`config.mk`:
```
export PLATFORM = ihp-sg13g2
export DESIGN_NAME = alu_seq
export DESIGN_NICKNAME = d
export VERILOG_FILES = /design/src/rtl/alu_pkg.sv /design/src/rtl/cla_nbit.sv /design/src/rtl/alu_seq.sv
export SDC_FILE = /design/constraint.sdc
export NUM_CORES = 1
export LEC_CHECK = 0
export ABC_AREA = 1
export ABC_CLOCK_PERIOD_IN_PS = 2300
export BUFFER_PORTS_ARGS = -buffer_cell sg13g2_buf_4
export CORE_MARGIN = 25
export CORE_UTILIZATION = 55
export CTS_CLUSTER_DIAMETER = 120
export DETAILED_ROUTE_END_ITERATION = 6
export GPL_TIMING_DRIVEN = 0
export HOLD_SLACK_MARGIN = 0.1
export MAX_ROUTING_LAYER = Metal4
export PLACE_DENSITY = 0.88
export SLEW_MARGIN = 20
export SYNTH_ARGS = -nofsm -noshare
export SYNTH_HDL_FRONTEND = slang
export SYNTH_SLANG_ARGS = --single-unit
```
`constraint.sdc`:
```
create_clock -name clk -period 2.3 [get_ports clk]
set_input_delay 0.115 -clock clk [delete_from_list [all_inputs] [get_ports clk]]
set_output_delay 0.115 -clock clk [all_outputs]
set_load 0.03 [all_outputs]
```
`src/rtl/alu_pkg.sv`:
```
// ----------------------------------------------------------------------------
// alu_pkg
// Shared definitions for the sequential ALU: opcode encodings, flag bit
// positions within the 4-bit flag vector, and the controller state encoding.
// No ports (package).
// ----------------------------------------------------------------------------
package alu_pkg;

   localparam logic [2:0] OP_ADD = 3'd0;
   localparam logic [2:0] OP_SUB = 3'd1;
   localparam logic [2:0] OP_AND = 3'd2;
   localparam logic [2:0] OP_OR  = 3'd3;
   localparam logic [2:0] OP_XOR = 3'd4;
   localparam logic [2:0] OP_SHL = 3'd5;
   localparam logic [2:0] OP_SHR = 3'd6;
   localparam logic [2:0] OP_MUL = 3'd7;

   // Flag vector layout: {C, V, Z, N}
   localparam int FLAG_C = 3;
   localparam int FLAG_V = 2;
   localparam int FLAG_Z = 1;
   localparam int FLAG_N = 0;

   typedef enum logic [1:0] {
      ST_IDLE = 2'd0,
      ST_MUL  = 2'd1,
      ST_DONE = 2'd2
   } state_t;

endpackage

```
`src/rtl/cla_nbit.sv`:
```
// ----------------------------------------------------------------------------
// cla_nbit
// WIDTH-bit carry-lookahead adder. Every carry is formed directly from the
// generate/propagate terms and the carry-in, so no carry depends on another.
// Ports:
//   A, B  in  WIDTH  addends
//   Ci    in  1      carry-in
//   S     out WIDTH  sum
//   Co    out 1      carry-out of the MSB
//   OF    out 1      two's-complement overflow
// ----------------------------------------------------------------------------
module cla_nbit #(
   parameter int WIDTH = 8
) (
   input  logic [WIDTH-1:0] A,
   input  logic [WIDTH-1:0] B,
   input  logic             Ci,
   output logic [WIDTH-1:0] S,
   output logic             Co,
   output logic             OF
);

   logic [WIDTH-1:0] g;
   logic [WIDTH-1:0] p;
   logic [WIDTH:0]   c;
   logic             prod;
   logic             csum;

   always_comb begin
      g    = A & B;
      p    = A ^ B;
      c    = '0;
      prod = 1'b0;
      csum = 1'b0;
      c[0] = Ci;
      // c[i+1] = g[i] | p[i]g[i-1] | ... | p[i]..p[0]Ci
      for (int i = 0; i < WIDTH; i++) begin
         prod = Ci;
         for (int k = 0; k <= i; k++) begin
            prod = prod & p[k];
         end
         csum = prod;
         for (int j = 0; j <= i; j++) begin
            prod = g[j];
            for (int k = j + 1; k <= i; k++) begin
               prod = prod & p[k];
            end
            csum = csum | prod;
         end
         c[i+1] = csum;
      end
   end

   assign S  = p ^ c[WIDTH-1:0];
   assign Co = c[WIDTH];
   // Overflow when carry into the sign bit differs from carry out of it
   assign OF = c[WIDTH] ^ c[WIDTH-1];

endmodule

```
`src/rtl/alu_seq.sv`:
```
// ----------------------------------------------------------------------------
// alu_seq
// Handshaked ALU: eight operations on two WIDTH-bit operands, registered
// result and {C,V,Z,N} flags. MUL is an iterative shift-add taking WIDTH
// cycles; every other operation completes in the accepting cycle.
// Ports:
//   clk        in  1      rising-edge clock
//   reset      in  1      asynchronous active-high reset
//   in_valid   in  1      opcode/operands present
//   in_ready   out 1      high only while idle
//   op         in  3      opcode (alu_pkg OP_*)
//   operand1   in  WIDTH  operand A
//   operand2   in  WIDTH  operand B
//   out_valid  out 1      result/flags valid
//   out_ready  in  1      consumer takes result
//   result     out WIDTH  registered result
//   flags      out 4      registered {C,V,Z,N}
// ----------------------------------------------------------------------------
module alu_seq
   import alu_pkg::*;
#(
   parameter int WIDTH = 8
) (
   input  logic             clk,
   input  logic             reset,
   input  logic             in_valid,
   output logic             in_ready,
   input  logic [2:0]       op,
   input  logic [WIDTH-1:0] operand1,
   input  logic [WIDTH-1:0] operand2,
   output logic             out_valid,
   input  logic             out_ready,
   output logic [WIDTH-1:0] result,
   output logic [3:0]       flags
);

   localparam int SW = $clog2(WIDTH);

   state_t             state_q, state_d;
   logic [WIDTH-1:0]   result_q, result_d;
   logic [3:0]         flags_q, flags_d;
   logic [WIDTH-1:0]   mcand_q, mcand_d;
   // {partial-product high half, remaining multiplier bits}
   logic [2*WIDTH-1:0] acc_q, acc_d;
   logic [SW-1:0]      cnt_q, cnt_d;

   logic [WIDTH-1:0]   add_a, add_b, add_s;
   logic               add_ci, add_co, add_of;
   logic [2*WIDTH-1:0] acc_step;

   logic [SW-1:0]      shamt;
   logic [2*WIDTH-1:0] shl_full, shr_full;

   logic [WIDTH-1:0]   alu_res;
   logic               alu_c, alu_v;

   function automatic logic [3:0] make_flags(input logic c, input logic v,
                                             input logic [WIDTH-1:0] r);
      logic [3:0] f;
      f         = '0;
      f[FLAG_C] = c;
      f[FLAG_V] = v;
      f[FLAG_Z] = (r == '0);
      f[FLAG_N] = r[WIDTH-1];
      return f;
   endfunction

   // One adder serves ADD/SUB while idle and the partial sums while multiplying
   always_comb begin
      if (state_q == ST_MUL) begin
         add_a  = acc_q[2*WIDTH-1:WIDTH];
         add_b  = acc_q[0] ? mcand_q : '0;
         add_ci = 1'b0;
      end else begin
         add_a  = operand1;
         add_b  = (op == OP_SUB) ? ~operand2 : operand2;
         add_ci = (op == OP_SUB);
      end
   end

   cla_nbit #(.WIDTH(WIDTH)) u_cla (
      .A  (add_a),
      .B  (add_b),
      .Ci (add_ci),
      .S  (add_s),
      .Co (add_co),
      .OF (add_of)
   );

   // Shift-add step: add multiplicand into the high half, then shift the
   // whole accumulator (including the adder carry) right by one.
   assign acc_step = {add_co, add_s, acc_q[WIDTH-1:1]};

   // Shifts are done in a double-width field so the last bit shifted out
   // lands at a fixed position next to the result.
   assign shamt    = operand2[SW-1:0];
   assign shl_full = {{WIDTH{1'b0}}, operand1} << shamt;
   assign shr_full = {operand1, {WIDTH{1'b0}}} >> shamt;

   always_comb begin
      alu_res = '0;
      alu_c   = 1'b0;
      alu_v   = 1'b0;
      case (op)
         OP_ADD, OP_SUB: begin
            alu_res = add_s;
            alu_c   = add_co;
            alu_v   = add_of;
         end
         OP_AND: alu_res = operand1 & operand2;
         OP_OR:  alu_res = operand1 | operand2;
         OP_XOR: alu_res = operand1 ^ operand2;
         OP_SHL: begin
            alu_res = shl_full[WIDTH-1:0];
            alu_c   = (shamt != '0) & shl_full[WIDTH];
         end
         OP_SHR: begin
            alu_res = shr_full[2*WIDTH-1:WIDTH];
            alu_c   = (shamt != '0) & shr_full[WIDTH-1];
         end
         default: ;
      endcase
   end

   always_comb begin
      state_d  = state_q;
      result_d = result_q;
      flags_d  = flags_q;
      mcand_d  = mcand_q;
      acc_d    = acc_q;
      cnt_d    = cnt_q;
      case (state_q)
         ST_IDLE: begin
            if (in_valid) begin
               if (op == OP_MUL) begin
                  mcand_d = operand1;
                  acc_d   = {{WIDTH{1'b0}}, operand2};
                  cnt_d   = '0;
                  state_d = ST_MUL;
               end else begin
                  result_d = alu_res;
                  flags_d  = make_flags(alu_c, alu_v, alu_res);
                  state_d  = ST_DONE;
               end
            end
         end
         ST_MUL: begin
            acc_d = acc_step;
            if (cnt_q == SW'(WIDTH - 1)) begin
               result_d = acc_step[WIDTH-1:0];
               flags_d  = make_flags(|acc_step[2*WIDTH-1:WIDTH],
                                     |acc_step[2*WIDTH-1:WIDTH],
                                     acc_step[WIDTH-1:0]);
               state_d  = ST_DONE;
            end else begin
               cnt_d = cnt_q + 1'b1;
            end
         end
         ST_DONE: begin
            if (out_ready) state_d = ST_IDLE;
         end
         default: state_d = ST_IDLE;
      endcase
   end

   always_ff @(posedge clk or posedge reset) begin
      if (reset) begin
         state_q  <= ST_IDLE;
         result_q <= '0;
         flags_q  <= '0;
         mcand_q  <= '0;
         acc_q    <= '0;
         cnt_q    <= '0;
      end else begin
         state_q  <= state_d;
         result_q <= result_d;
         flags_q  <= flags_d;
         mcand_q  <= mcand_d;
         acc_q    <= acc_d;
         cnt_q    <= cnt_d;
      end
   end

   assign in_ready  = (state_q == ST_IDLE);
   assign out_valid = (state_q == ST_DONE);
   assign result    = result_q;
   assign flags     = flags_q;

endmodule

```
Word level (Yosys, flattened, before mapping)
Cells that the tools add are included.
- add/sub/neg operators: 1
- equal/unequal tests: 16
- shift operators: 2
- multiplexer cells: 28
- bitwise operators: 82
- reductions and logical operators: 13
- operators by type and width (cell ; number):
    $mux W8 ; 7
    $pmux W8 S6 ; 1
    $and A1 B1 Y1 ; 38
    $or A1 B1 Y1 ; 36
    $mux W16 ; 2
    $pmux W16 S2 ; 1
    $xor A8 B8 Y8 ; 3
    $and A8 B8 Y8 ; 2
    $logic_not A8 Y1 ; 2
    $pmux W8 S2 ; 1
    $shr A16 B3 Y16 ; 1
    $eq A3 B3 Y1 const B ; 5
    $mux W4 ; 3
    $mux W3 ; 3
    $reduce_and A3 Y1 ; 3
    $shl A8 B3 Y9 ; 1
    $mux W2 ; 4
    $not A8 Y8 ; 1
    $or A8 B8 Y8 ; 1
    $pmux W4 S2 ; 1
    $reduce_and A4 Y1 ; 2
    $reduce_or A8 Y1 ; 1
    $eq A3 B2 Y1 const B ; 2
    $ne A2 B1 Y1 const B ; 3
    15 further kinds ; 18
- flip-flop bits (word level): 41
- input port bits: 23
- output and inout bits: 14
- logic and storage cells: 148

Depth between registers and ports, before layout
Gate-level depths: netlist of run 1.
- word-level depth: 25
- depth in mapped cells: 24
- gate-level depth less buffers: 23

By module
Synthesis of run 1 repeated with hierarchy kept, for this count alone.
- cells, all modules: 544
- area, all modules: 6161.4 um^2
- modules (own cells, without submodules) (module ; times used ; cells each ; area an instance (um^2) ; seq. area each (um^2)):
    alu_seq ; 1 ; 494 ; 5655.1 ; 1959.6
    cla_nbit ; 1 ; 50 ; 506.2 ; 0.0

Least setup slack after synthesis of run 1
No wires, ideal clock.
- path type: register to register
- from: register state_q[1]
- to: register flags_q[1] (netlist: flags[1])
- library setup time: 0.121 ns
- arrival: 1.595 ns
- required time: 2.179 ns
- setup slack: 0.583 ns
- cell stages (with the launch flop): 24
- buffers on the path: 1
- period minus slack after synthesis: 1.717 ns
- cells stage by stage: dfrbpq_1 inv_4 nand2_2 buf_8 nand2_1 nand2_2 nand2_2 a21oi_1 a21oi_2 o21ai_1 nand2_2 nand2_2 nand2_2 nand2_2 nand2_2 nand2_2 nand2_2 nand2_2 nand2_2 nand3_1 nand2_1 nor2b_1 nand3_1 a21oi_2
- word-level cells in the longest chain between the ends: 23
- elaborated cells between the ends (all ways): 76
- classes of those cells: 4 x eq/ne; 8 x mux; 59 x bitwise; 5 x reduce/logical
- ends and longest elaborated chain (item ; RTL line ; source):
    start: declaration ; alu_seq.sv:39 ; state_t state_q, state_d;
    start signal: assignment ; alu_seq.sv:175 ; state_q <= state_d;
    $eq A2 B1 Y1 ; alu_seq.sv:70, alu_seq.sv:132 ;
    $mux W8 ; alu_seq.sv:70 ; if (state_q == ST_MUL) begin
    $xor A8 B8 Y8 ; cla_nbit.sv:31 ; p = A ^ B;
    $and A1 B1 Y1 (7 in a row) ; cla_nbit.sv:40 ; prod = prod & p[k];
    $or A1 B1 Y1 (7 in a row) ; cla_nbit.sv:48 ; csum = csum | prod;
    $xor A8 B8 Y8 ; cla_nbit.sv:54 ; assign S = p ^ c[WIDTH-1:0];
    $pmux W8 S6 ; alu_seq.sv:104 ; case (op)
    $logic_not A8 Y1 ; alu_seq.sv:63 ; f[FLAG_Z] = (r == '0);
    $mux W4 ; alu_seq.sv:135 ; if (op == OP_MUL) begin
    $mux W4 ; alu_seq.sv:134 ; if (in_valid) begin
    $pmux W4 S2 ; alu_seq.sv:132 ; case (state_q)
    end signal: assignment ; alu_seq.sv:177 ; flags_q <= flags_d;
    end: declaration ; alu_seq.sv:41 ; logic [3:0] flags_q, flags_d;
Several ways; a longest one is shown, not always the timed one. The select of a mux whose other input is x is not followed.
A chain may end at the register's enable or synchronous reset.

Worst setup path in the final report of run 1
- from: register state_q[0]
- to: register flags_q[0] (netlist: flags[0])
- word-level cells in the longest chain between the ends: 22
- elaborated cells between the ends (all ways): 53
- classes of those cells: 4 x eq/ne; 8 x mux; 38 x bitwise; 3 x reduce/logical
- ends and longest elaborated chain (item ; RTL line):
    $eq A2 B1 Y1 ; alu_seq.sv:70, alu_seq.sv:132
    $mux W8 ; alu_seq.sv:70
    $xor A8 B8 Y8 ; cla_nbit.sv:31
    $and A1 B1 Y1 (7 in a row) ; cla_nbit.sv:40
    $or A1 B1 Y1 (7 in a row) ; cla_nbit.sv:48
    $xor A8 B8 Y8 ; cla_nbit.sv:54
    $pmux W8 S6 ; alu_seq.sv:104
    $mux W4 ; alu_seq.sv:135
    $mux W4 ; alu_seq.sv:134
    $pmux W4 S2 ; alu_seq.sv:132
Several ways; a longest one is shown, not always the timed one. The select of a mux whose other input is x is not followed.

==> summary.txt, run 1 <==
Status - completed
Layout fillers - 550
First-pass DRT Iterations - 5
Post-synth design cell area - 0.00588 mm^2
Utilization after layout - 67.9%
CTS Buf Count - 9
Critical Path Start Type - flop
First DRT Iteration DRCs - 424
Crit-path max FO - 8
Post-Synthesis Cells - 502
Fin crit share - 96.3%
Initial Utilization - 58.2%
Multi-input gate area - 0.00324 mm^2
Cell Pwr Density - 409 mW/mm^2
Post-synth net total - 525
Design Area, Final - 0.00685 mm^2
Row count - 26
Diodes inserted - 0
Worst path cell trace - nand2_2 > buf_8 > buf_2 > nand2_1 > o21ai_1 > buf_1 > a21oi_2 > a21oi_2 > o21ai_1 > nand2_2 > nand2_2 > nand2_2 > nand2_2 > nand2_2 > nand2_2 > nand2_2 > nand2_2 > nand2_2 > nand3_1 > nand3_1 > nand2_1 > nand2_2 > a21oi_2
Post-synthesis mux area share - 0%
Post-synthesis compound-gate area fraction - 21.7%
Core Area - 0.0101 mm^2
GR Util All Layers - 11.4%
Fraction of layout cells with a size suffix above 1 - 15.5%
Io pins - 37
Flops & latches, synth - 40
Pin count of the biggest net entering global routing - 9
Largest family of logic cells by synthesized area - simple AND/OR/NAND/NOR gates
Headroom to the max-slew limit - 75.0%
Buffers on Ports - 32
Total grt overflow - 0
DR vias - 3710
Worst Max-Slew Pin Slew - 0.626 ns
Fmax - 452 MHz
Simple-gate share of the synthesized area - 31.4%
Max-slew violation count - 0
Die Y - 153 um
WL final - 14500 um
Number of antenna violations at the first check in global routing - 0
Xor/xnor cell area share of the yosys netlist - 1.73%
Setup Crit Path Kind - reg -> reg
Synth Flop Type - dfrbpq_1
Placed Area - 0.00653 mm^2
Type of the worst min-delay path - in -> reg
Metal2 wire length - 7070 um
Global-route wire length before repair - 22400 um
Worst-skew pair later-pin latency - 0.23 ns
FF-to-FF Start - state_q[0]
Synth warn - 1
Seq/Total Area, Yosys - 33.3%
CP startpoint - state_q[0]
WL/cell - 24.9 um
MaxCap Viol Count - 0
Most common cell on crit path - nand2_2
Top post-synthesis cells by area - dfrbpq_1 33%, o21ai_1 13%, nand2_1 10%
Vias in the first global route - 3638
Clk slew on worst S/H paths - 0.04 ns
DRC viols - 0
Required time of the critical path - 2.41 ns
Fin. Hold Viols - 0
CP endpoint kind - flop
Metal4 WL post-DR - 1120 um
Clk sink count - 40
Via/cell ratio - 6.37
Hold wc startpoint - operand1[0]
CTS tree - built
Final net count - 607
Max-fanout violation count - 0
Antenna Violating Nets Remaining - 0
Placer Congestion - 0.658
Layout area overhead - 16.6%
TAP cells - 0
CTS root buf - buf_4
Worst vdd ir - 3320 uV
Critical path's slowest cell - dfrbpq_2
Die extent in x - 153 um
Post-layout min period - 2.21 ns
Skew final - 0.00470 ns
Syn_area_per_cell - 11.7 um^2
Area share of the largest cell type after synthesis - 33.3%
Hold_ws - 0.132 ns
Die area - 0.0235 mm^2
Crit path DAT - 2.32 ns
Reg area - 0.00196 mm^2
Final setup violation count - 0
WL Metal3 - 6310 um
Post-synth cell types - 32
Cell taking the most area after synthesis - dfrbpq_1
H-tree depth - 3
Static Leak - 238 nW
Crit-path max cell delay - 0.23 ns
DPL Wire Length - 11500 um
Maximum clock insertion buffer count - 2
==> cells in the final DEF (no fill, tap or decap), types with 7 or more instances in the layout <==
cell / synthesis / layout
a21oi_1: 32 / 31
a22oi_1: 11 / 11
buf_1: 15 / 43
buf_4: 3 / 45
dfrbpq_1: 40 / 38
dlygate4sd3_1: 0 / 7
inv_1: 73 / 73
nand2_1: 82 / 81
nand2_2: 20 / 21
nand2b_1: 13 / 13
nand3_1: 36 / 36
nor2_1: 42 / 40
nor3_1: 10 / 10
o21ai_1: 83 / 83
==> stage by stage <==
| stage | instances | total power [mW] | worst slack [ns] | setup TNS (ns) |
|---|---|---|---|---|
| after floorplan | 502 | 2.11 | 0.583 | 0 |
| after global placement | 534 | 2.41 | 0.306 | 0 |
| after detailed placement | 559 | 2.48 | 0.0137 | 0 |
| after CTS | 575 | 2.78 | 0.00687 | 0 |
| after global routing | 582 | 2.95 | -0.0642 | -0.0721 |
| final | 582 | 2.80 | 0.0853 | 0 |
==> where the power goes <==
| group | internal (mW) | switching, mW | total (mW) |
|---|---|---|---|
| clock network | 0.143 | 0.159 | 0.302 |
| logic | 0.395 | 0.630 | 1.03 |
| registers | 1.38 | 0.0995 | 1.48 |
==> synthesized netlist by cell type (all sizes together), types with 4 or more instances <==
cell type / n
dfrbpq: 40
inv: 78
nand3: 36
nand2: 102
a22oi: 11
nand2b: 13
nor2: 45
nor3: 11
xnor2: 4
buf: 22
nor4: 6
o21ai: 83
a21oi: 35
==> registers in the layout, indices dropped and copies added (netlist names) <==
name / flops
result: 7
acc_q: 16
state_q: 2
cnt_q: 3
mcand_q: 8
flags: 4
==> timing repair <==
item,in CTS,in global routing
endpoints found under the setup margin,1,7
gates resized for setup,1,10
setup buffers,0,7
hold buffers,7,0
pin swaps,1,6
hold endpoints to repair,7,0
==> layer usage <==
| layer | vias to the layer above | global-route usage (%) | part of all wire [%] |
|---|---|---|---|
| Metal5 | - | - | 0 |
| Metal3 | 199 | 13.4 | 44 |
| Metal2 | 1672 | 20.2 | 49 |
| Metal4 | 0 | 0.192 | 7.7 |
| Metal1 | 1839 | - | - |
==> critical path: cells and delay by family (launching register included) <==
kind / cells / cell delay [ns]
compound gates: 5 / 0.47
buf+inv: 3 / 0.31
flops: 1 / 0.23
simple gates: 15 / 1.08
==> cell families (layout without fill, tap and decap cells) <==
kind of cell              after synthesis  count (layout)
and+or+nand+nor                       221             221
AOI/OAI and AO/OA                     134             134
buffers and inverters                 100             180
DFF                                    40              40
xor gates and xnor gates                7               7
==> final cells by class <==
type | instances | share of cell area, %
multi-input cells | 362 | 47.3
flip-flops and latches | 40 | 28.6
repair buffers | 71 | 12.0
clock buffers | 9 | 1.91
plain buffers | 22 | 3.52
inverters | 78 | 6.64
==> final timing paths <==
kind,cells after the start,to,slack (ns)
setup / recovery,23,flags[0],0.09
hold / removal,3,mcand_q[0],0.13
setup reg to reg,23,flags[0],0.09
hold reg to reg,2,result[5],0.30
max in group asynchronous,5,acc_q[1],1.61
min in group asynchronous,3,result[6],0.20
No activity file was read; power rests on OpenSTA's default activity.
==> inputs of run 2 (changes only) <==
--- a/config.mk
+++ b/config.mk
@@ -16,6 +16,7 @@
 export HOLD_SLACK_MARGIN = 0.1
 export MAX_ROUTING_LAYER = Metal4
 export PLACE_DENSITY = 0.88
+export RECOVER_POWER = 50
 export SLEW_MARGIN = 20
 export SYNTH_ARGS = -nofsm -noshare
 export SYNTH_HDL_FRONTEND = slang
==> run 2 against run 1 <==
Hold slack worse by 0.0028 ns. Wire length decreased by 0.36%. Utilization is 0.79 points lower. Final cell count unchanged. Critical path type unchanged. Non-clock buffer count unchanged. Clock skew is essentially flat. Cell area fell by 1.2%. Critical path depth did not move. Clock power is essentially flat. Combinational power fell by 5%.
==> summary.txt, run 2 (synthesized netlist as in run 1, its figures left out) <==
Setup Crit Path Kind - reg -> reg
Most common cell on crit path - nand2_2
Critical Path Start Type - flop
CTS root buf - buf_4
Fin. Hold Viols - 0 (unchanged)
Io pins - 37 (unchanged)
Setup TNS - 0 ns (unchanged)
Core Area - 0.0101 mm^2 (unchanged)
CTS tree - built
Skew final - 0.00506 ns (+0.000355 ns)
Buffers on Ports - 32 (unchanged)
Vias in the first global route - 3638 (unchanged)
Fraction of layout cells with a size suffix above 1 - 13.4% (-2.1 points)
Final worst slack - 0.0825 ns (-0.00285 ns)
Status - completed
Delay-heaviest family, CP - simple AND/OR/NAND/NOR gates
TAP cells - 0 (unchanged)
First DRT Iteration DRCs - 448 (+5.7%)
Headroom to the max-slew limit - 75.3% (+0.29 points)
MaxCap Viol Count - 0 (unchanged)
WL final - 14500 um (-0.36%)
Type of the worst min-delay path - in -> reg
Post-place setup slack - 0.0137 ns (unchanged)
GR Util All Layers - 11.4% (unchanged)
Fmax - 451 MHz (-0.13%)
Worst-skew pair later-pin latency - 0.23 ns (about the same)
Most common cell after layout, fill and taps aside - o21ai_1
Die extent in x - 153 um (unchanged)
Required time of the critical path - 2.41 ns (about the same)
Placed insts - 559 (unchanged)
Crit path DAT - 2.33 ns (about the same)
Utilization after layout - 67.1% (-0.79 points)
Max-slew violation count - 0 (unchanged)
Metal4 WL post-DR - 1170 um (+4.7%)
Crit-path max FO - 8 (unchanged)
Hold_ws - 0.129 ns (-0.00281 ns)
Max FFs per register - 16 (unchanged)
DRC viols - 0 (unchanged)
Number of antenna violations at the first check in global routing - 0 (unchanged)
CP endpoint kind - flop
Antenna Violating Nets Remaining - 0 (unchanged)
DR vias - 3732 (+0.59%)
Global-route wire length before repair - 22400 um (unchanged)
Cell Pwr Density - 405 mW/mm^2 (-0.87%)
CP bufs+invs - 3 (unchanged)
Placed Area - 0.00653 mm^2 (unchanged)
Metal2 wire length - 7000 um (-0.98%)
Post-layout min period - 2.22 ns (+0.00285 ns)
Final Power - 2.75 mW (-2.0%)
Worst Max-Slew Pin Slew - 0.619 ns (-0.00735 ns)
WL Metal3 - 6280 um (-0.55%)
Placer Congestion - 0.658 (unchanged)
Fin crit share - 96.4% (+0.12 points)
Final net count - 607 (unchanged)
H-tree depth - 3 (unchanged)
Pin count of the biggest net entering global routing - 9 (unchanged)
Layout area overhead - 15.2%
Most frequent cells in the layout - 83 x o21ai_1, 81 x nand2_1, 73 x inv_1
First-pass DRT Iterations - 5 (unchanged)
Diodes inserted - 0 (unchanged)
Maximum clock insertion buffer count - 2 (unchanged)
Worst vdd ir - 3310 uV (-0.35%)
Largest Register - acc_q
Die area - 0.0235 mm^2 (unchanged)
DPL Wire Length - 11500 um (unchanged)
WL/cell - 24.8 um (-0.36%)
Clk slew on worst S/H paths - 0.04 ns (about the same)
Final setup violation count - 0 (unchanged)
Design Area, Final - 0.00677 mm^2 (-1.2%)
Total grt overflow - 0 (unchanged)
Critical path's slowest cell - dfrbpq_2
Row count - 26 (unchanged)
Die Y - 153 um (unchanged)
Worst path cell trace - nand2_2 > buf_8 > buf_2 > nand2_1 > o21ai_1 > buf_1 > a21oi_2 > a21oi_2 > o21ai_1 > nand2_2 > nand2_2 > nand2_2 > nand2_2 > nand2_2 > nand2_2 > nand2_2 > nand2_2 > nand2_2 > nand3_1 > nand2_1 > nor2b_1 > nand3_1 > a21oi_2
Crit-path max cell delay - 0.23 ns (about the same)
Via/cell ratio - 6.41 (+0.59%)
Max-fanout violation count - 0 (unchanged)
Final Non-Filler Cells - 582 (unchanged)
CTS Buf Count - 9 (unchanged)
Clk sink count - 40 (unchanged)
Static Leak - 240 nW (+0.66%)
Initial Utilization - 58.2% (unchanged)
==> run 2: cell count changes in the layout (fill, tap and decap cells not counted), sizes merged <==
cell,delta
dlygate4sd2,+1
buf,-1
==> run 2: worst register-to-register path: cells and delay by family (launching register included) <==
kind	cells	stage delay, ns
and+or+nand+nor	15	1.07
AOI/OAI and AO/OA	5	0.49
buffers and inverters	3	0.30
DFF	1	0.23
==> run 2: metal layers <==
metal,share of wire [%],GRT usage [%],up-vias
Metal1,-,-,1837
Metal2,48,20.2,1677
Metal3,43,13.4,218
Metal4,8.1,0.192,0
Metal5,0,-,-
==> run 2: repair_timing <==
item / in CTS / in global routing
pin swaps: 1 / 6
setup endpoints to repair: 1 / 7
gates resized for setup: 1 / 10
endpoints found under the hold margin: 7 / 0
setup buffers: 0 / 7
hold buffers: 7 / 0
==> run 2: layout make-up <==
class                           instances  area, um^2
Fill cell                             561        3320
Multi-Input combinational cell        362        3240
Sequential cell                        40        1960
Timing Repair Buffer                   71         742
Inverter                               78         455
Buffer                                 22         241
Clock buffer                            9         131
==> run 2: final timing paths <==
check / start / end / slack, ns / depth (start not counted)
min reg2reg: result[5] / result[5] / 0.29 / 2
min: operand1[0] / mcand_q[0] / 0.13 / 3
max: state_q[0] / flags[1] / 0.08 / 23
max in group asynchronous: reset / acc_q[1] / 1.48 / 5
min in group asynchronous: reset / result[6] / 0.34 / 3
max reg2reg: state_q[0] / flags[1] / 0.08 / 23
==> run 2: power by group <==
part           internal (mW)  switching [mW]  total, mW
logic                  0.343           0.631      0.974
registers               1.38          0.0948       1.47
clock network          0.143           0.158      0.301
==> inputs of run 3 (changes only) <==
--- a/config.mk
+++ b/config.mk
@@ -14,9 +14,9 @@
 export DETAILED_ROUTE_END_ITERATION = 6
 export GPL_TIMING_DRIVEN = 0
 export HOLD_SLACK_MARGIN = 0.1
-export MAX_ROUTING_LAYER = Metal4
 export PLACE_DENSITY = 0.88
 export RECOVER_POWER = 50
+export SKIP_LAST_GASP = 1
 export SLEW_MARGIN = 20
 export SYNTH_ARGS = -nofsm -noshare
 export SYNTH_HDL_FRONTEND = slang
==> constraint.sdc (replaced) <==
create_clock -name clk -period 2.3 [get_ports clk]
set_input_delay 0.575 -clock clk [delete_from_list [all_inputs] [get_ports clk]]
set_output_delay 0.575 -clock clk [all_outputs]
set_load 0.03 [all_outputs]
==> run 3 against run 2 <==
The run now ends with negative setup slack unresolved. Cell area increased by 1.5%. Largest cell class unchanged. Via count increased by 1.4%. Worst setup slack got worse by 0.10 ns.
==> summary.txt, run 3 (synthesized netlist as in run 1, its figures left out) <==
Total grt overflow - 0 (unchanged)
Crit-path max FO - 3 (-5)
Final net count - 608 (+0.16%)
Layout area overhead - 17.0%
Worst-skew pair later-pin latency - 0.23 ns (about the same)
Worst vdd ir - 3220 uV (-2.7%)
CTS root buf - buf_4
Skew final - 0.00724 ns (+0.00219 ns)
Cell Pwr Density - 404 mW/mm^2 (-0.43%)
Static Leak - 236 nW (-1.5%)
R2R depth - 20 (-13%)
Die Y - 153 um (unchanged)
Final setup violation count - 2 (+2)
Critical path's slowest cell - o21ai_1
Die area - 0.0235 mm^2 (unchanged)
Io pins - 37 (unchanged)
MaxCap Viol Count - 0 (unchanged)
Via/cell ratio - 6.49 (+1.2%)
Placed insts - 559 (unchanged)
Post-layout min period - 2.32 ns (+0.105 ns)
Number of antenna violations at the first check in global routing - 0 (unchanged)
First-pass DRT Iterations - 5 (unchanged)
Max-fanout violation count - 0 (unchanged)
Crit path DAT - 2.43 ns (+0.10 ns)
CTS tree - built
Clk sink count - 40 (unchanged)
Most common cell after layout, fill and taps aside - o21ai_1
Max FFs per register - 16 (unchanged)
Worst path cell trace - buf_16 > nor2_2 > buf_8 > buf_16 > nand3_1 > nand3_1 > nand2_1 > nand2b_1 > nand2_2 > o21ai_1 > nand2_2 > nand2_2 > xor2_1 > nand2_1 > nand2_2 > nor2_1 > nand3_1 > nor2_1 > nor2b_2 > nand3_1 > a21oi_2
Fin crit share - 101% (+4.5 points)
Hold wc startpoint - result[5]
Initial Utilization - 58.2% (unchanged)
Buffers on Ports - 32 (unchanged)
Final worst slack - -0.0221 ns (-0.105 ns)
DPL Wire Length - 11500 um (unchanged)
Fraction of layout cells with a size suffix above 1 - 15.4% (+2.0 points)
RSZ-0062 raised after global routing - true
Fin. Hold Viols - 0 (unchanged)
Placed Area - 0.00653 mm^2 (unchanged)
Die extent in x - 153 um (unchanged)
Final Power - 2.78 mW (+1.1%)
Clk slew on worst S/H paths - 0.04 ns (about the same)
Metal2 wire length - 6980 um (-0.31%)
Max-slew violation count - 0 (unchanged)
Most frequent cells in the layout - 83 x o21ai_1, 80 x nand2_1, 72 x inv_1
Worst Max-Slew Pin Slew - 0.599 ns (-0.0195 ns)
DRC viols - 0 (unchanged)
CP bufs+invs - 3 (unchanged)
GR Util All Layers - 8.25% (-3.2 points)
Critical Path Start Type - input port
WL Metal3 - 6270 um (about the same)
Core Area - 0.0101 mm^2 (unchanged)
Type of the worst min-delay path - reg -> reg
TAP cells - 0 (unchanged)
Worst hold path endpoint - result[5]
Worst reg2reg path endpoint - flags[1]
Final Non-Filler Cells - 583 (+0.17%)
CP endpoint kind - flop
Required time of the critical path - 2.41 ns (about the same)
Diodes inserted - 0 (unchanged)
Antenna Violating Nets Remaining - 0 (unchanged)
Setup Crit Path Kind - in -> reg
FF-to-FF Start - state_q[1]
First DRT Iteration DRCs - 392 (-13%)
H-tree depth - 3 (unchanged)
Row count - 26 (unchanged)
CTS Hold Buffers Added - 0 (-7)
Hold depth - 2 (-1)
Placer Congestion - 0.530 (-19%)
Global-route wire length before repair - 22300 um (-0.39%)
Pin count of the biggest net entering global routing - 9 (unchanged)
Status - finished with violations
Vias in the first global route - 3617 (-0.58%)
Setup TNS - -0.0222 ns (-0.0222 ns)
DR vias - 3784 (+1.4%)
CTS Buf Count - 9 (unchanged)
Design Area, Final - 0.00688 mm^2 (+1.5%)
Maximum clock insertion buffer count - 2 (unchanged)
WL/cell - 24.8 um (-0.31%)
Failing checks - negative setup slack
WL final - 14400 um (-0.14%)
Headroom to the max-slew limit - 76.1% (+0.78 points)
Fmax - 431 MHz (-4.5%)
Crit-path max cell delay - 0.19 ns (-0.04 ns)
Delay-heaviest family, CP - simple AND/OR/NAND/NOR gates
Metal4 WL post-DR - 1150 um (-2.0%)
Largest Register - acc_q
Worst reg-to-reg setup slack - 0.05 ns (-0.03 ns)
run 3: cell types whose count changed in the layout (fill, tap and decap cells not counted), moves of 2 or more:
cell           delta
nor4_1            -2
buf_16            +3
nor4_2            +2
nor2_2            -2
dlygate4sd3_1     -7
nor3_2            +2
nor2_1            +2
a21oi_2           +2
buf_1             +2
buf_2             +6
buf_4             -4
nor3_1            -2
a21oi_1           -2
run 3: per-layer routing:
metal	vias to the layer above	track usage [%]	part of all wire, %
Metal1	1838	-	-
Metal2	1717	20.1	48
Metal3	225	13.4	43
Metal4	4	0.230	8.0
Metal5	-	0.0450	0.19
run 3: worst min-delay path: stages, from the launching register on:
cell and delay (ns):
dfrbpq_1 0.18, nand2_1 0.04, o21ai_1 0.04
run 3: worst max-delay path by stage:
stage	from	cells after the start	endpoint
floorplan	op[0]	19	flags[1]
global placement	op[1]	18	flags[1]
detailed placement	op[1]	24	flags[1]
CTS	operand2[1]	16	flags[1]
global route	operand2[0]	21	flags[1]
finish	op[2]	21	flags[1]
run 3: final cells by class:
type	instances	area, um^2
multi-input combinational	362	3290
timing repair buffer	72	791
inverter	78	457
clock buffer	9	131
buffer	22	249
fill	552	3220
sequential	40	1960
run 3: what timing repair did:
item,4_1_cts,5_1_grt
setup buffers,1,14
resized for setup,4,25
pin swaps,1,11
endpoints found under the setup margin,3,11
run 3: report_power, final:
part | internal (mW) | total (mW) | switching [mW]
clock network | 0.143 | 0.303 | 0.159
registers | 1.37 | 1.47 | 0.0949
logic | 0.363 | 1.00 | 0.641
run 3: stage by stage:
stage	hold WS [ns]	util [%]	setup WS [ns]
after floorplan	0.269	-	0.216
after global placement	0.281	62.9	-0.116
after detailed placement	0.287	64.6	-0.355
after CTS	0.300	66.1	0.00450
after global routing	0.317	68.1	-0.133
final	0.294	68.1	-0.0221
